This run uses the ASAP7 PDK with modified .lib files. The gates' delay, capacitance and power values were changed, so the results differ from those of the original ASAP7. The other PDK files (.lef, .gds, wire RC) are unchanged.

<file path="config.mk">
export PLATFORM = asap7
export DESIGN_NAME = gate_sweep_ctrl
export DESIGN_NICKNAME = d
export VERILOG_FILES = /design/src/rtl/gate_sweep_ctrl.sv
export SDC_FILE = /design/constraint.sdc
export NUM_CORES = 1
export LEC_CHECK = 0
export BUFFER_PORTS_ARGS = -buffer_cell BUFx3_ASAP7_75t_R
export CORE_MARGIN = 1
export CORE_UTILIZATION = 57
export CORNER = TC
export CTS_CLUSTER_SIZE = 28
export DETAILED_ROUTE_END_ITERATION = 8
export PLACE_DENSITY = 0.8
export SYNTH_ARGS = -nofsm -noshare
export SYNTH_HDL_FRONTEND = slang
export SYNTH_SLANG_ARGS = --single-unit
export TC_NLDM_LIB_FILES = /design/modified/asap7sc7p5t_AO_RVT_TT_nldm_211120.lib /design/modified/asap7sc7p5t_INVBUF_RVT_TT_nldm_220122.lib /design/modified/asap7sc7p5t_OA_RVT_TT_nldm_211120.lib /design/modified/asap7sc7p5t_SIMPLE_RVT_TT_nldm_211120.lib /design/modified/asap7sc7p5t_SEQ_RVT_TT_nldm_220123.lib
</file>
<file path="constraint.sdc">
# times in ps, capacitances in fF
create_clock -name clk -period 448 [get_ports clk]
set_input_delay 44.8 -clock clk [delete_from_list [all_inputs] [get_ports clk]]
set_output_delay 44.8 -clock clk [all_outputs]
set_load 1 [all_outputs]
</file>
<file path="src/rtl/gate_sweep_ctrl.sv">
// Exhaustive operand sweep engine for two gate implementations of one function.
// Holds each (a, b) vector for SETTLE cycles, checks both results against a golden model.
module gate_sweep_ctrl #(
    parameter int WIDTH  = 1,
    parameter int SETTLE = 2,
    parameter int CNT_W  = 8
) (
    input  logic             clk,
    input  logic             rst,
    input  logic             start,
    input  logic [1:0]       op,
    input  logic [WIDTH-1:0] res1,
    input  logic [WIDTH-1:0] res2,
    output logic [WIDTH-1:0] a,
    output logic [WIDTH-1:0] b,
    output logic             busy,
    output logic             done,
    output logic             pass,
    output logic [CNT_W-1:0] err_cnt,
    output logic             fail_valid,
    output logic [WIDTH-1:0] fail_a,
    output logic [WIDTH-1:0] fail_b
);

    localparam int SC_W = (SETTLE > 1) ? $clog2(SETTLE) : 1;
    localparam logic [SC_W-1:0] SC_LOAD = SC_W'(SETTLE - 1);
    localparam logic [1:0] OP_AND = 2'b00;
    localparam logic [1:0] OP_OR  = 2'b01;
    localparam logic [1:0] OP_NOT = 2'b10;
    localparam logic [1:0] OP_RSV = 2'b11;

    typedef enum logic [1:0] {
        S_IDLE,
        S_SETTLE,
        S_CHECK,
        S_DONE
    } state_t;

    state_t             state;
    logic [1:0]         op_lat;
    logic [SC_W-1:0]    scnt;
    logic [WIDTH-1:0]   golden_val;
    logic               vec_fail;
    logic               last_vec;
    logic [2*WIDTH-1:0] ab_next;

    function automatic logic [WIDTH-1:0] golden(input logic [1:0] sel,
                                                input logic [WIDTH-1:0] x,
                                                input logic [WIDTH-1:0] y);
        logic [WIDTH-1:0] r;
        case (sel)
            OP_AND:  r = x & y;
            OP_OR:   r = x | y;
            OP_NOT:  r = ~x;
            default: r = '0;
        endcase
        return r;
    endfunction

    function automatic logic [CNT_W-1:0] sat_inc(input logic [CNT_W-1:0] c);
        return (&c) ? c : c + CNT_W'(1);
    endfunction

    // A vector counts once even when both implementations disagree with the golden value.
    assign golden_val = golden(op_lat, a, b);
    assign vec_fail   = (res1 != golden_val) || (res2 != golden_val);
    assign last_vec   = &{a, b};
    assign ab_next    = {a, b} + (2*WIDTH)'(1);

    always_ff @(posedge clk or posedge rst) begin
        if (rst) begin
            state      <= S_IDLE;
            op_lat     <= 2'b00;
            scnt       <= '0;
            a          <= '0;
            b          <= '0;
            busy       <= 1'b0;
            done       <= 1'b0;
            pass       <= 1'b0;
            err_cnt    <= '0;
            fail_valid <= 1'b0;
            fail_a     <= '0;
            fail_b     <= '0;
        end else begin
            case (state)
                S_IDLE: begin
                    done <= 1'b0;
                    if (start) begin
                        op_lat     <= op;
                        a          <= '0;
                        b          <= '0;
                        err_cnt    <= '0;
                        fail_valid <= 1'b0;
                        fail_a     <= '0;
                        fail_b     <= '0;
                        pass       <= 1'b0;
                        scnt       <= SC_LOAD;
                        busy       <= 1'b1;
                        state      <= (op == OP_RSV) ? S_DONE : S_SETTLE;
                    end
                end
                S_SETTLE: begin
                    if (scnt == '0) begin
                        state <= S_CHECK;
                    end else begin
                        scnt <= scnt - SC_W'(1);
                    end
                end
                S_CHECK: begin
                    if (vec_fail) begin
                        err_cnt <= sat_inc(err_cnt);
                        if (!fail_valid) begin
                            fail_valid <= 1'b1;
                            fail_a     <= a;
                            fail_b     <= b;
                        end
                    end
                    if (last_vec) begin
                        state <= S_DONE;
                    end else begin
                        {a, b} <= ab_next;
                        scnt   <= SC_LOAD;
                        state  <= S_SETTLE;
                    end
                end
                S_DONE: begin
                    done  <= 1'b1;
                    busy  <= 1'b0;
                    pass  <= (op_lat != OP_RSV) && (err_cnt == '0);
                    state <= S_IDLE;
                end
                default: state <= S_IDLE;
            endcase
        end
    end

endmodule
</file>
<file path="asap7_excerpts/config.mk">
# Excerpt of asap7/config.mk
# The design's config.mk overrides what is set with ?=.
export DONT_USE_CELLS          = *x1p*_ASAP7* *xp*_ASAP7*
export DONT_USE_CELLS          += SDF* ICG*
export MIN_ROUTING_LAYER       ?= M2
export MIN_CLK_ROUTING_LAYER   ?= M4
export MAX_ROUTING_LAYER       ?= M7
</file>
<file path="asap7_excerpts/tech.lef">
# Excerpt of asap7/lef/asap7_tech_1x_201209.lef
LAYER M1
  TYPE ROUTING ;
  DIRECTION VERTICAL ;
  PITCH 0.036 ;
  WIDTH 0.018 ;
END M1
LAYER M2
  TYPE ROUTING ;
  DIRECTION HORIZONTAL ;
  WIDTH 0.018 ;
  PITCH 0.045 0.036 ;
END M2
LAYER M3
  TYPE ROUTING ;
  DIRECTION VERTICAL ;
  PITCH 0.036 ;
  WIDTH 0.018 ;
END M3
LAYER M4
  TYPE ROUTING ;
  DIRECTION HORIZONTAL ;
  PITCH 0.048 ;
  WIDTH 0.024 ;
END M4
LAYER M5
  TYPE ROUTING ;
  DIRECTION VERTICAL ;
  PITCH 0.048 ;
  WIDTH 0.024 ;
END M5
LAYER M6
  TYPE ROUTING ;
  DIRECTION HORIZONTAL ;
  PITCH 0.064 ;
  WIDTH 0.032 ;
END M6
LAYER M7
  TYPE ROUTING ;
  DIRECTION VERTICAL ;
  PITCH 0.064 ;
  WIDTH 0.032 ;
  TYPE ROUTING ;
  DIRECTION VERTICAL ;
END M7
# Excerpt of asap7/lef/asap7sc7p5t_28_R_1x_220121a.lef
SITE asap7sc7p5t
  CLASS CORE ;
  SIZE 0.054 BY 0.270 ;
END asap7sc7p5t
</file>
<file path="asap7_excerpts/setRC.tcl">
# Excerpt of asap7/setRC.tcl
# Resistance in kohm and capacitance in fF, per um of wire. Final timing uses extracted values instead.
set_layer_rc -layer M2 -resistance 4.62311E-02 -capacitance 1.84542E-01
set_layer_rc -layer M3 -resistance 3.63251E-02 -capacitance 1.53955E-01
set_layer_rc -layer M4 -resistance 2.03083E-02 -capacitance 1.89434E-01
set_layer_rc -layer M5 -resistance 1.93005E-02 -capacitance 1.71593E-01
set_layer_rc -layer M6 -resistance 1.18619E-02 -capacitance 1.76146E-01
set_layer_rc -layer M7 -resistance 1.25311E-02 -capacitance 1.47030E-01
set_wire_rc -signal -resistance 3.23151E-02 -capacitance 1.73323E-01
set_wire_rc -clock -resistance 5.13971E-02 -capacitance 1.44549E-01
</file>
<file path="asap7_excerpts/modified/cells.lib">
/* modified .lib: these are not the original PDK's values */
/* Excerpt of the modified library that the flow read. Cells: for some kinds of gate, the type with
   the most total area after synthesis. Some cells of the worst setup path after layout are
   included. Delay tables are given for some arcs of that path, cut to the rows and columns near its
   slews and loads. Of an arc's conditions, only those that set its delay on the path are kept.
   Further tables are examples, with their first few index points only. All files have the units and
   conditions of the first. Everything else is left out. */
/* /design/modified/asap7sc7p5t_AO_RVT_TT_nldm_211120.lib (modified) */
library (asap7sc7p5t_AO_RVT_TT_nldm_211120) {
  delay_model : table_lookup;
  capacitive_load_unit (1,ff);
  leakage_power_unit : "1pW";
  time_unit : "1ps";
  voltage_unit : "1V";
  nom_voltage : 0.7;
  lu_table_template (delay_template_7x7_x1) {
    variable_1 : input_net_transition;
    variable_2 : total_output_net_capacitance;
  }
  cell (AO21x1_ASAP7_75t_R) {
    area : 0.08748;
    pin (Y) {
      direction : output;
      function : "(A1 * A2) + (B)";
      max_capacitance : 46.08;
      timing () {
        related_pin : "A2";
        timing_sense : positive_unate;
        timing_type : combinational;
        cell_rise (delay_template_7x7_x1) {
          index_1 ("20, 40, 80");
          index_2 ("0.72, 1.44, 2.88");
          values ( \
            "30.7735, 35.5333, 44.2804", \
            "36.5894, 41.4748, 50.4458", \
            "44.6422, 49.5983, 58.4915" \
          );
        }
      }
    }
    pin (A1) {
      direction : input;
      capacitance : 0.383657;
      rise_capacitance : 0.383657;
      fall_capacitance : 0.377761;
    }
    pin (A2) {
      direction : input;
      capacitance : 0.393314;
      rise_capacitance : 0.393314;
      fall_capacitance : 0.393031;
    }
    pin (B) {
      direction : input;
      capacitance : 0.393809;
      rise_capacitance : 0.389512;
      fall_capacitance : 0.393809;
    }
  }
  cell (AO221x1_ASAP7_75t_R) {
    area : 0.1458;
    leakage_power () {
      value : 142.766;
    }
    pin (Y) {
      direction : output;
      function : "(A1 * A2) + (B1 * B2) + (C)";
      max_capacitance : 46.08;
      timing () {
        related_pin : "A2";
        timing_sense : positive_unate;
        timing_type : combinational;
        when : "(A1 * !B1 * !B2 * !C)";
        cell_rise (delay_template_7x7_x1) {
          index_1 ("20, 40, 80");
          index_2 ("0.72, 1.44, 2.88, 5.76");
          values ( \
            "42.813, 48.177, 57.5018, 74.6493", \
            "49.4164, 54.7524, 64.0912, 81.2683", \
            "59.8673, 65.3648, 74.8267, 92.1418" \
          );
        }
      }
    }
    pin (A1) {
      direction : input;
      capacitance : 0.325618;
      rise_capacitance : 0.320795;
      fall_capacitance : 0.325618;
    }
    pin (A2) {
      direction : input;
      capacitance : 0.301948;
      rise_capacitance : 0.30042;
      fall_capacitance : 0.301948;
    }
    pin (B1) {
      direction : input;
      capacitance : 0.357307;
      rise_capacitance : 0.357175;
      fall_capacitance : 0.357307;
    }
    pin (B2) {
      direction : input;
      capacitance : 0.334618;
      rise_capacitance : 0.334618;
      fall_capacitance : 0.330789;
    }
    pin (C) {
      direction : input;
      capacitance : 0.332344;
      rise_capacitance : 0.327924;
      fall_capacitance : 0.332344;
    }
  }
}
/* /design/modified/asap7sc7p5t_INVBUF_RVT_TT_nldm_220122.lib (modified) */
library (asap7sc7p5t_INVBUF_RVT_TT_nldm_211120) {
  lu_table_template (delay_template_7x7_x1) {
    variable_1 : input_net_transition;
    variable_2 : total_output_net_capacitance;
  }
  power_lut_template (power_template_7x7_x1) {
    variable_1 : input_transition_time;
    variable_2 : total_output_net_capacitance;
  }
  cell (BUFx2_ASAP7_75t_R) {
    area : 0.0729;
    leakage_power () {
      value : 130.969;
    }
    pin (Y) {
      direction : output;
      function : "A";
      max_capacitance : 92.16;
      timing () {
        related_pin : "A";
        timing_sense : positive_unate;
        timing_type : combinational;
        cell_rise (delay_template_7x7_x1) {
          index_1 ("5, 10, 20");
          index_2 ("1.44, 2.88");
          values ( \
            "20.7383, 24.7986", \
            "22.9152, 26.8902", \
            "26.8713, 30.8731" \
          );
        }
      }
      internal_power () {
        related_pin : "A";
        rise_power (power_template_7x7_x1) {
          index_1 ("5, 10, 20");
          index_2 ("1.44, 2.88, 5.76");
          values ( \
            "0.149462, 0.156609, 0.163064", \
            "0.146327, 0.152881, 0.16019", \
            "0.139802, 0.143986, 0.148679" \
          );
        }
      }
    }
    pin (A) {
      direction : input;
      capacitance : 0.486194;
      rise_capacitance : 0.486194;
      fall_capacitance : 0.486149;
    }
  }
  cell (INVx1_ASAP7_75t_R) {
    area : 0.04374;
    leakage_power () {
      value : 45.5313;
    }
    pin (Y) {
      direction : output;
      function : "!A";
      max_capacitance : 46.08;
      timing () {
        related_pin : "A";
        timing_sense : negative_unate;
        timing_type : combinational;
        cell_rise (delay_template_7x7_x1) {
          index_1 ("5, 10");
          index_2 ("0.72, 1.44, 2.88");
          values ( \
            "9.18651, 13.0889, 20.7154", \
            "11.5701, 15.4491, 23.0262" \
          );
        }
      }
    }
    pin (A) {
      direction : input;
      capacitance : 0.402953;
      rise_capacitance : 0.402953;
      fall_capacitance : 0.402771;
    }
  }
}
/* /design/modified/asap7sc7p5t_OA_RVT_TT_nldm_211120.lib (modified) */
library (asap7sc7p5t_OA_RVT_TT_nldm_211120) {
  lu_table_template (delay_template_7x7_x1) {
    variable_1 : input_net_transition;
    variable_2 : total_output_net_capacitance;
  }
  cell (OA21x2_ASAP7_75t_R) {
    area : 0.10206;
    leakage_power () {
      value : 156.483;
    }
    pin (Y) {
      direction : output;
      function : "(A1 * B) + (A2 * B)";
      max_capacitance : 92.16;
      timing () {
        related_pin : "A1";
        timing_sense : positive_unate;
        timing_type : combinational;
        cell_rise (delay_template_7x7_x1) {
          index_1 ("5, 10");
          index_2 ("1.44, 2.88, 5.76");
          values ( \
            "18.9314, 22.2414, 27.9865", \
            "20.2964, 23.6042, 29.3422" \
          );
        }
      }
    }
    pin (A1) {
      direction : input;
      capacitance : 0.416013;
      rise_capacitance : 0.410359;
      fall_capacitance : 0.416013;
    }
    pin (A2) {
      direction : input;
      capacitance : 0.438668;
      rise_capacitance : 0.437943;
      fall_capacitance : 0.438668;
    }
    pin (B) {
      direction : input;
      capacitance : 0.42949;
      rise_capacitance : 0.42949;
      fall_capacitance : 0.423833;
    }
  }
}
/* /design/modified/asap7sc7p5t_SIMPLE_RVT_TT_nldm_211120.lib (modified) */
library (asap7sc7p5t_SIMPLE_RVT_TT_nldm_211120) {
  lu_table_template (delay_template_7x7_x1) {
    variable_1 : input_net_transition;
    variable_2 : total_output_net_capacitance;
  }
  power_lut_template (power_template_7x7_x1) {
    variable_1 : input_transition_time;
    variable_2 : total_output_net_capacitance;
  }
  cell (AND5x1_ASAP7_75t_R) {
    area : 0.11664;
    leakage_power () {
      value : 104.469;
    }
    pin (Y) {
      direction : output;
      function : "(A * B * C * D * E)";
      max_capacitance : 368.64;
      timing () {
        related_pin : "A";
        timing_sense : positive_unate;
        timing_type : combinational;
        cell_rise (delay_template_7x7_x1) {
          index_1 ("5, 10");
          index_2 ("5.76, 11.52");
          values ( \
            "50.6589, 72.3085", \
            "51.68, 73.3167" \
          );
        }
      }
    }
    pin (A) {
      direction : input;
      capacitance : 0.355663;
      rise_capacitance : 0.354345;
      fall_capacitance : 0.355663;
    }
    pin (B) {
      direction : input;
      capacitance : 0.322687;
      rise_capacitance : 0.322687;
      fall_capacitance : 0.315316;
    }
    pin (C) {
      direction : input;
      capacitance : 0.322046;
      rise_capacitance : 0.322046;
      fall_capacitance : 0.313871;
    }
    pin (D) {
      direction : input;
      capacitance : 0.323039;
      rise_capacitance : 0.323039;
      fall_capacitance : 0.314134;
    }
    pin (E) {
      direction : input;
      capacitance : 0.348467;
      rise_capacitance : 0.348467;
      fall_capacitance : 0.338869;
    }
  }
  cell (MAJx2_ASAP7_75t_R) {
    area : 0.13122;
    leakage_power () {
      value : 182.876;
    }
    pin (Y) {
      direction : output;
      function : "(A * B) + (A * C) + (B * C)";
      max_capacitance : 92.16;
      timing () {
        related_pin : "B";
        timing_sense : positive_unate;
        timing_type : combinational;
        when : "(!A * C)";
        cell_rise (delay_template_7x7_x1) {
          index_1 ("40, 80");
          index_2 ("1.44, 2.88");
          values ( \
            "51.9342, 57.3683", \
            "63.9249, 69.6374" \
          );
        }
      }
    }
    pin (A) {
      direction : input;
      capacitance : 0.412356;
      rise_capacitance : 0.412105;
      fall_capacitance : 0.412356;
    }
    pin (B) {
      direction : input;
      capacitance : 0.77812;
      rise_capacitance : 0.771951;
      fall_capacitance : 0.77812;
    }
    pin (C) {
      direction : input;
      capacitance : 0.661717;
      rise_capacitance : 0.661717;
      fall_capacitance : 0.661143;
    }
  }
  cell (NAND2x1_ASAP7_75t_R) {
    area : 0.08748;
    leakage_power () {
      value : 57.4784;
    }
    pin (Y) {
      direction : output;
      function : "(!A) + (!B)";
      max_capacitance : 46.08;
      timing () {
        related_pin : "A";
        timing_sense : negative_unate;
        timing_type : combinational;
        cell_rise (delay_template_7x7_x1) {
          index_1 ("5, 10");
          index_2 ("0.72, 1.44, 2.88");
          values ( \
            "15.0468, 19.3449, 27.7281", \
            "17.5341, 21.9733, 30.3285" \
          );
        }
      }
    }
    pin (A) {
      direction : input;
      capacitance : 0.742637;
      rise_capacitance : 0.742637;
      fall_capacitance : 0.715478;
    }
    pin (B) {
      direction : input;
      capacitance : 0.742748;
      rise_capacitance : 0.741632;
      fall_capacitance : 0.742748;
    }
  }
  cell (NOR2x1_ASAP7_75t_R) {
    area : 0.08748;
    leakage_power () {
      value : 97.6547;
    }
    pin (Y) {
      direction : output;
      function : "(!A * !B)";
      max_capacitance : 46.08;
      timing () {
        related_pin : "A";
        timing_sense : negative_unate;
        timing_type : combinational;
        cell_rise (delay_template_7x7_x1) {
          index_1 ("5, 10");
          index_2 ("0.72, 1.44");
          values ( \
            "9.4011, 12.243", \
            "10.9242, 13.7885" \
          );
        }
      }
      internal_power () {
        related_pin : "B";
        rise_power (power_template_7x7_x1) {
          index_1 ("5, 10");
          index_2 ("0.72, 1.44");
          values ( \
            "0.218958, 0.223249", \
            "0.212016, 0.218619" \
          );
        }
      }
    }
    pin (A) {
      direction : input;
      capacitance : 0.941278;
      rise_capacitance : 0.905918;
      fall_capacitance : 0.941278;
    }
    pin (B) {
      direction : input;
      capacitance : 0.956149;
      rise_capacitance : 0.956149;
      fall_capacitance : 0.953827;
    }
  }
  cell (OR2x2_ASAP7_75t_R) {
    area : 0.08748;
    leakage_power () {
      value : 105.13;
    }
    pin (Y) {
      direction : output;
      function : "(A) + (B)";
      max_capacitance : 92.16;
      timing () {
        related_pin : "A";
        timing_sense : positive_unate;
        timing_type : combinational;
        cell_rise (delay_template_7x7_x1) {
          index_1 ("5, 10, 20");
          index_2 ("1.44, 2.88, 5.76");
          values ( \
            "21.6805, 25.6338, 32.7057", \
            "23.7478, 27.7197, 34.7949", \
            "27.6936, 31.6143, 38.6866" \
          );
        }
      }
    }
    pin (A) {
      direction : input;
      capacitance : 0.440844;
      rise_capacitance : 0.431048;
      fall_capacitance : 0.440844;
    }
    pin (B) {
      direction : input;
      capacitance : 0.453065;
      rise_capacitance : 0.453065;
      fall_capacitance : 0.452016;
    }
  }
  cell (TIEHIx1_ASAP7_75t_R) {
    area : 0.04374;
    leakage_power () {
      value : 1.04343;
    }
    pin (H) {
      direction : output;
      function : "1";
    }
  }
}
/* /design/modified/asap7sc7p5t_SEQ_RVT_TT_nldm_220123.lib (modified) */
library (asap7sc7p5t_SEQ_RVT_TT_nldm_220123) {
  lu_table_template (delay_template_7x7) {
    variable_1 : input_net_transition;
    variable_2 : total_output_net_capacitance;
  }
  power_lut_template (passive_power_template_7x1) {
    variable_1 : input_transition_time;
  }
  cell (DFFASRHQNx1_ASAP7_75t_R) {
    area : 0.37908;
    leakage_power () {
      value : 277.013;
    }
    pin (QN) {
      direction : output;
      function : "IQN";
      max_capacitance : 46.08;
      timing () {
        related_pin : "CLK";
        timing_sense : non_unate;
        timing_type : rising_edge;
        cell_rise (delay_template_7x7) {
          index_1 ("20, 40, 80");
          index_2 ("1.44, 2.88, 5.76, 11.52");
          values ( \
            "76.9604, 87.6174, 105.246, 135.62", \
            "83.9144, 94.585, 112.219, 142.562", \
            "93.7925, 104.463, 122.097, 152.463" \
          );
        }
      }
    }
    pin (CLK) {
      direction : input;
      capacitance : 0.3194;
      rise_capacitance : 0.3194;
      fall_capacitance : 0.318156;
      internal_power () {
        when : "(!D * !RESETN * !SETN * !QN)";
        rise_power (passive_power_template_7x1) {
          index_1 ("5, 10");
          values ( \
            "0.18691, 0.184876" \
          );
        }
      }
    }
    pin (D) {
      direction : input;
      capacitance : 0.387559;
      rise_capacitance : 0.387559;
      fall_capacitance : 0.385541;
    }
    pin (RESETN) {
      direction : input;
      capacitance : 0.510455;
      rise_capacitance : 0.510455;
      fall_capacitance : 0.508754;
    }
    pin (SETN) {
      direction : input;
      capacitance : 0.74482;
      rise_capacitance : 0.743296;
      fall_capacitance : 0.74482;
    }
    ff (IQN,IQNN) {
      clear : "!SETN";
      clocked_on : "CLK";
      next_state : "!D";
      preset : "!RESETN";
    }
  }
}
</file>
Results with the modified .lib:
== Cells and area after synthesis, for the excerpt's cell types ==
Cells by type
  DFFASRHQNx1: count 21, area 7.961 um2
  BUFx2: count 16, area 1.166 um2
  NOR2x1: count 13, area 1.137 um2
  AO221x1: count 7, area 1.021 um2
  AO21x1: count 11, area 0.962 um2
  INVx1: count 22, area 0.962 um2
  AND5x1: count 6, area 0.700 um2
  NAND2x1: count 7, area 0.612 um2
  OA21x2: count 4, area 0.408 um2
  OR2x2: count 4, area 0.350 um2
  MAJx2: count 2, area 0.262 um2
  TIEHIx1: count 1, area 0.044 um2
  other types (17): count 34, area 3.703 um2
  total: count 148, area 19.289 um2

== Cell delays on the worst setup path of the routed design ==
Extracted parasitics: loads include the wires, and delays are computed at the effective capacitance, not at the whole load.
Start of the path
  path type: register -> register
  clock arrival at the launching flip-flop: 53.5 ps
Arcs
  DFFASRHQNx1: pins CLK -> QN, edges rise -> rise, wire delay to the input 0.0 ps, input transition 35.5 ps, load capacitance 4.88 fF, cell delay 105.1 ps
  MAJx2: pins B -> Y, edges rise -> rise, wire delay to the input 0.3 ps, input transition 72.7 ps, load capacitance 1.37 fF, cell delay 61.4 ps
  AO21x1: pins A2 -> Y, edges rise -> rise, wire delay to the input 0.1 ps, input transition 20.2 ps, load capacitance 1.12 fF, cell delay 33.4 ps
  AO221x1: pins A2 -> Y, edges rise -> rise, wire delay to the input 0.1 ps, input transition 22.2 ps, load capacitance 2.08 fF, cell delay 53.0 ps
  AO211x2: pins A2 -> Y, edges rise -> rise, wire delay to the input 0.1 ps, input transition 36.5 ps, load capacitance 2.55 fF, cell delay 53.3 ps
  AO221x1: pins A2 -> Y, edges rise -> rise, wire delay to the input 0.2 ps, input transition 28.2 ps, load capacitance 0.60 fF, cell delay 44.6 ps
End of the path
  arrival time: 405.2 ps
  data required time: 479.4 ps
  path slack: 74.2 ps

Results with the modified .lib:
==> metrics.cfg <==
[status]
status = complete, no violations

[sta]
worstMarginPinSlew_ps = 174
fmax_mhz = 2680
fin_crit_sh_pct = 83.4
finalClockSkew_ps = 4.51
finalSetupTns_ps = 0
hold_violations = 0
rsz0062_at_grt = no
drv_slew = 0
slew-limit-headroom_pct = 45.5
fin_ws_ps = 74.2
final-setup-viol-count = 0
finalCriticalPeriod_ps = 374

[cts]
clk_pin_slew_ps = 36
numCtsBuffers = 3
ctsResizeCount = 0
clockBufferDepth = 2
clock_sinks = 21
cts_tree = built
clk-insertion-delay-late_ps = 54
postCtsSetupBuffers = 0
cts_root_buffer = BUFx2
h-tree-depth = 1

[die]
ios = 23
fp.dieW_um = 7.82
core_area_um2 = 32.8
rows = 21
fp.dieH_um = 7.82
die_area_um2 = 61.1
start_util_pct = 58.9

[flow_run]
maxCapViolCount = 0

[routing]
dr.pass1.iters = 3
drt_iter0_drc = 48
vias_per_cell = 6.60
m3RoutedLength_um = 185
wire_per_inst_um = 1.65
routed_wl_um = 358
detail-route-antenna-nets = 0
drc = 0
m2_length_um = 125
wl_m4_um = 32
vias = 1432

[pwr]
power_density_nw_per_um2 = 8070
ir_drop_mv = 5.42
leakagePower_nw = 15.7
totalPowerFinal_mw = 0.179

[layout]
n_antenna_cell = 0
nets = 183
fill_cells = 188
drive_above_1_share_pct = 26.9
syn2layout_area_growth_pct = 14.7
final_cells = 217
finalInstanceArea_um2 = 22.1

[placement]
dp_cells = 211
io_buffers = 22
pre_cts_ws_ps = 77.6
dpl_cell_area_um2 = 21.7
hpwl_um = 279
place_congestion = 0.524

[worst_setup_path]
startpoint_type = flop
cp_data_required_time_ps = 479
criticalPathCategory = flop to flop
crit_fanout = 6
arrival_ps = 405
endpoint_kind = flop
ff2ff_path_depth = 5

[yosys]
syn_inst = 148
netlist-cell-type-count = 29
synth_ff_type = DFFASRHQNx1
syn_avg_cell_area_um2 = 0.130
synth-seq-area-share_pct = 41.3
syn_area_um2 = 19.3
ys_ff_latch = 21
yosysWarningCount = 1
async_flop_share_pct = 100

[global_routing]
grt_pass1_wl_um = 582
track_usage_pct = 7.46
grt_max_degree = 22
gr-total-overflow = 0
grt_pass1_vias = 1308

[hold_path]
hp-class = input port to async pin

[path summary, 6_finish.rpt]
check,from,end,slack [ps]
min in group clk,op[1],op_lat[1],22
worst max-delay path,a,err_cnt[2],74
worst min register to register,busy,busy,61
worst max register to register,a,err_cnt[2],74
worst min-delay path,rst,err_cnt[6],20
max in group asynchronous,rst,done,393
[where the power goes]
| group | internal [mW] | switching (mW) |
|---|---|---|
| combinational | 0.0446 | 0.0470 |
| clock | 0.00940 | 0.0133 |
| sequential | 0.0463 | 0.0180 |
[final cells by class]
type                            count  area [um^2]  share of cell area (%)
Clock buffer                        4        0.335                    1.52
Sequential cell                    21         7.96                    36.0
Tie cell                           21        0.919                    4.15
Timing Repair Buffer               25         2.16                    9.75
Tap cell                           42         1.22                    5.53
Multi-Input combinational cell     81         8.51                    38.5
Inverter                           23         1.02                    4.61
[cells in the final DEF (no fill, tap or decap)]
master and n:
OAI21x1 1, INVx2 1, OR5x1 2, AOI221x1 1, OA22x2 1, OA211x2 3
OR2x2 4, TIEHIx1 21, OA21x2 4, BUFx2 5, AND4x1 3, NOR2x1 13
BUFx3 23, NAND2x1 7, AND3x1 7, AOI21x1 2, AOI22x1 1, MAJx2 2
AO21x1 11, AO211x2 1, AND2x2 2, AO32x1 1, AND5x1 6, DFFASRHQNx1 21
BUFx4f 1, INVx1 22, AO221x1 7, OR4x1 1, OR3x1 1
[synth_stat cells, types with 3 or more instances]
cell type	count	area share, %
NAND2x1	7	3.2
AND5x1	6	3.6
AND4x1	3	1.6
BUFx3	5	2.3
BUFx2	16	6.0
OA211x2	3	1.8
INVx1	22	5.0
OA21x2	4	2.1
NOR2x1	13	5.9
AND3x1	7	3.2
DFFASRHQNx1	21	41
AO21x1	11	5.0
OR2x2	4	1.8
AO221x1	7	5.3
[critical path, cell delays in order (launching register included)]
cell	delay (ps)
DFFASRHQNx1	105
MAJx2	61
AO21x1	33
AO221x1	53
AO211x2	53
AO221x1	45
[kinds of logic (layout without fill, tap and decap cells)]
family | count (synthesis) | in the layout | share of synthesized area [%]
buffers and inverters | 45 | 52 | 14.4
flip-flops | 21 | 21 | 41.3
AO/OA/AOI/OAI | 33 | 33 | 20.4
adder cells (fa/ha/maj) | 2 | 2 | 1.36
AND/OR/NAND/NOR | 46 | 46 | 22.4
other | 1 | 21 | 0.227
[sequential cells by signal (all words and copies together), names as in the netlist]
name and cells:
a 1, b 1, busy 1, done 1, err_cnt 8, fail_a 1, fail_b 1, fail_valid 1
op_lat 2, pass 1, scnt 1, state 2
[timing repair]
| action | CTS | global route |
|---|---|---|
| endpoints found under the hold margin | 0 | 2 |
| hold buffers | 0 | 2 |
| endpoints found under the setup margin | 0 | 0 |
[routing by layer]
layer / global-route usage [%] / share of wire, %
M7: 0 / 0
M6: 0 / 0
M5: 2.23 / 4.2
M4: 2.01 / 8.9
M3: 15.3 / 52
M2: 17.1 / 35
[stage by stage]
step / utilization [%] / hold slack, ps
2_1_floorplan: - / 54.6
5_1_grt: 67.6 / 18.1
3_5_place_dp: 66.1 / 63.8
6_report: 67.6 / 20.3
3_3_place_gp: 66.1 / 63.5
4_1_cts: 67.1 / 0.404
Note: power is estimated with default switching activity, not from simulation.
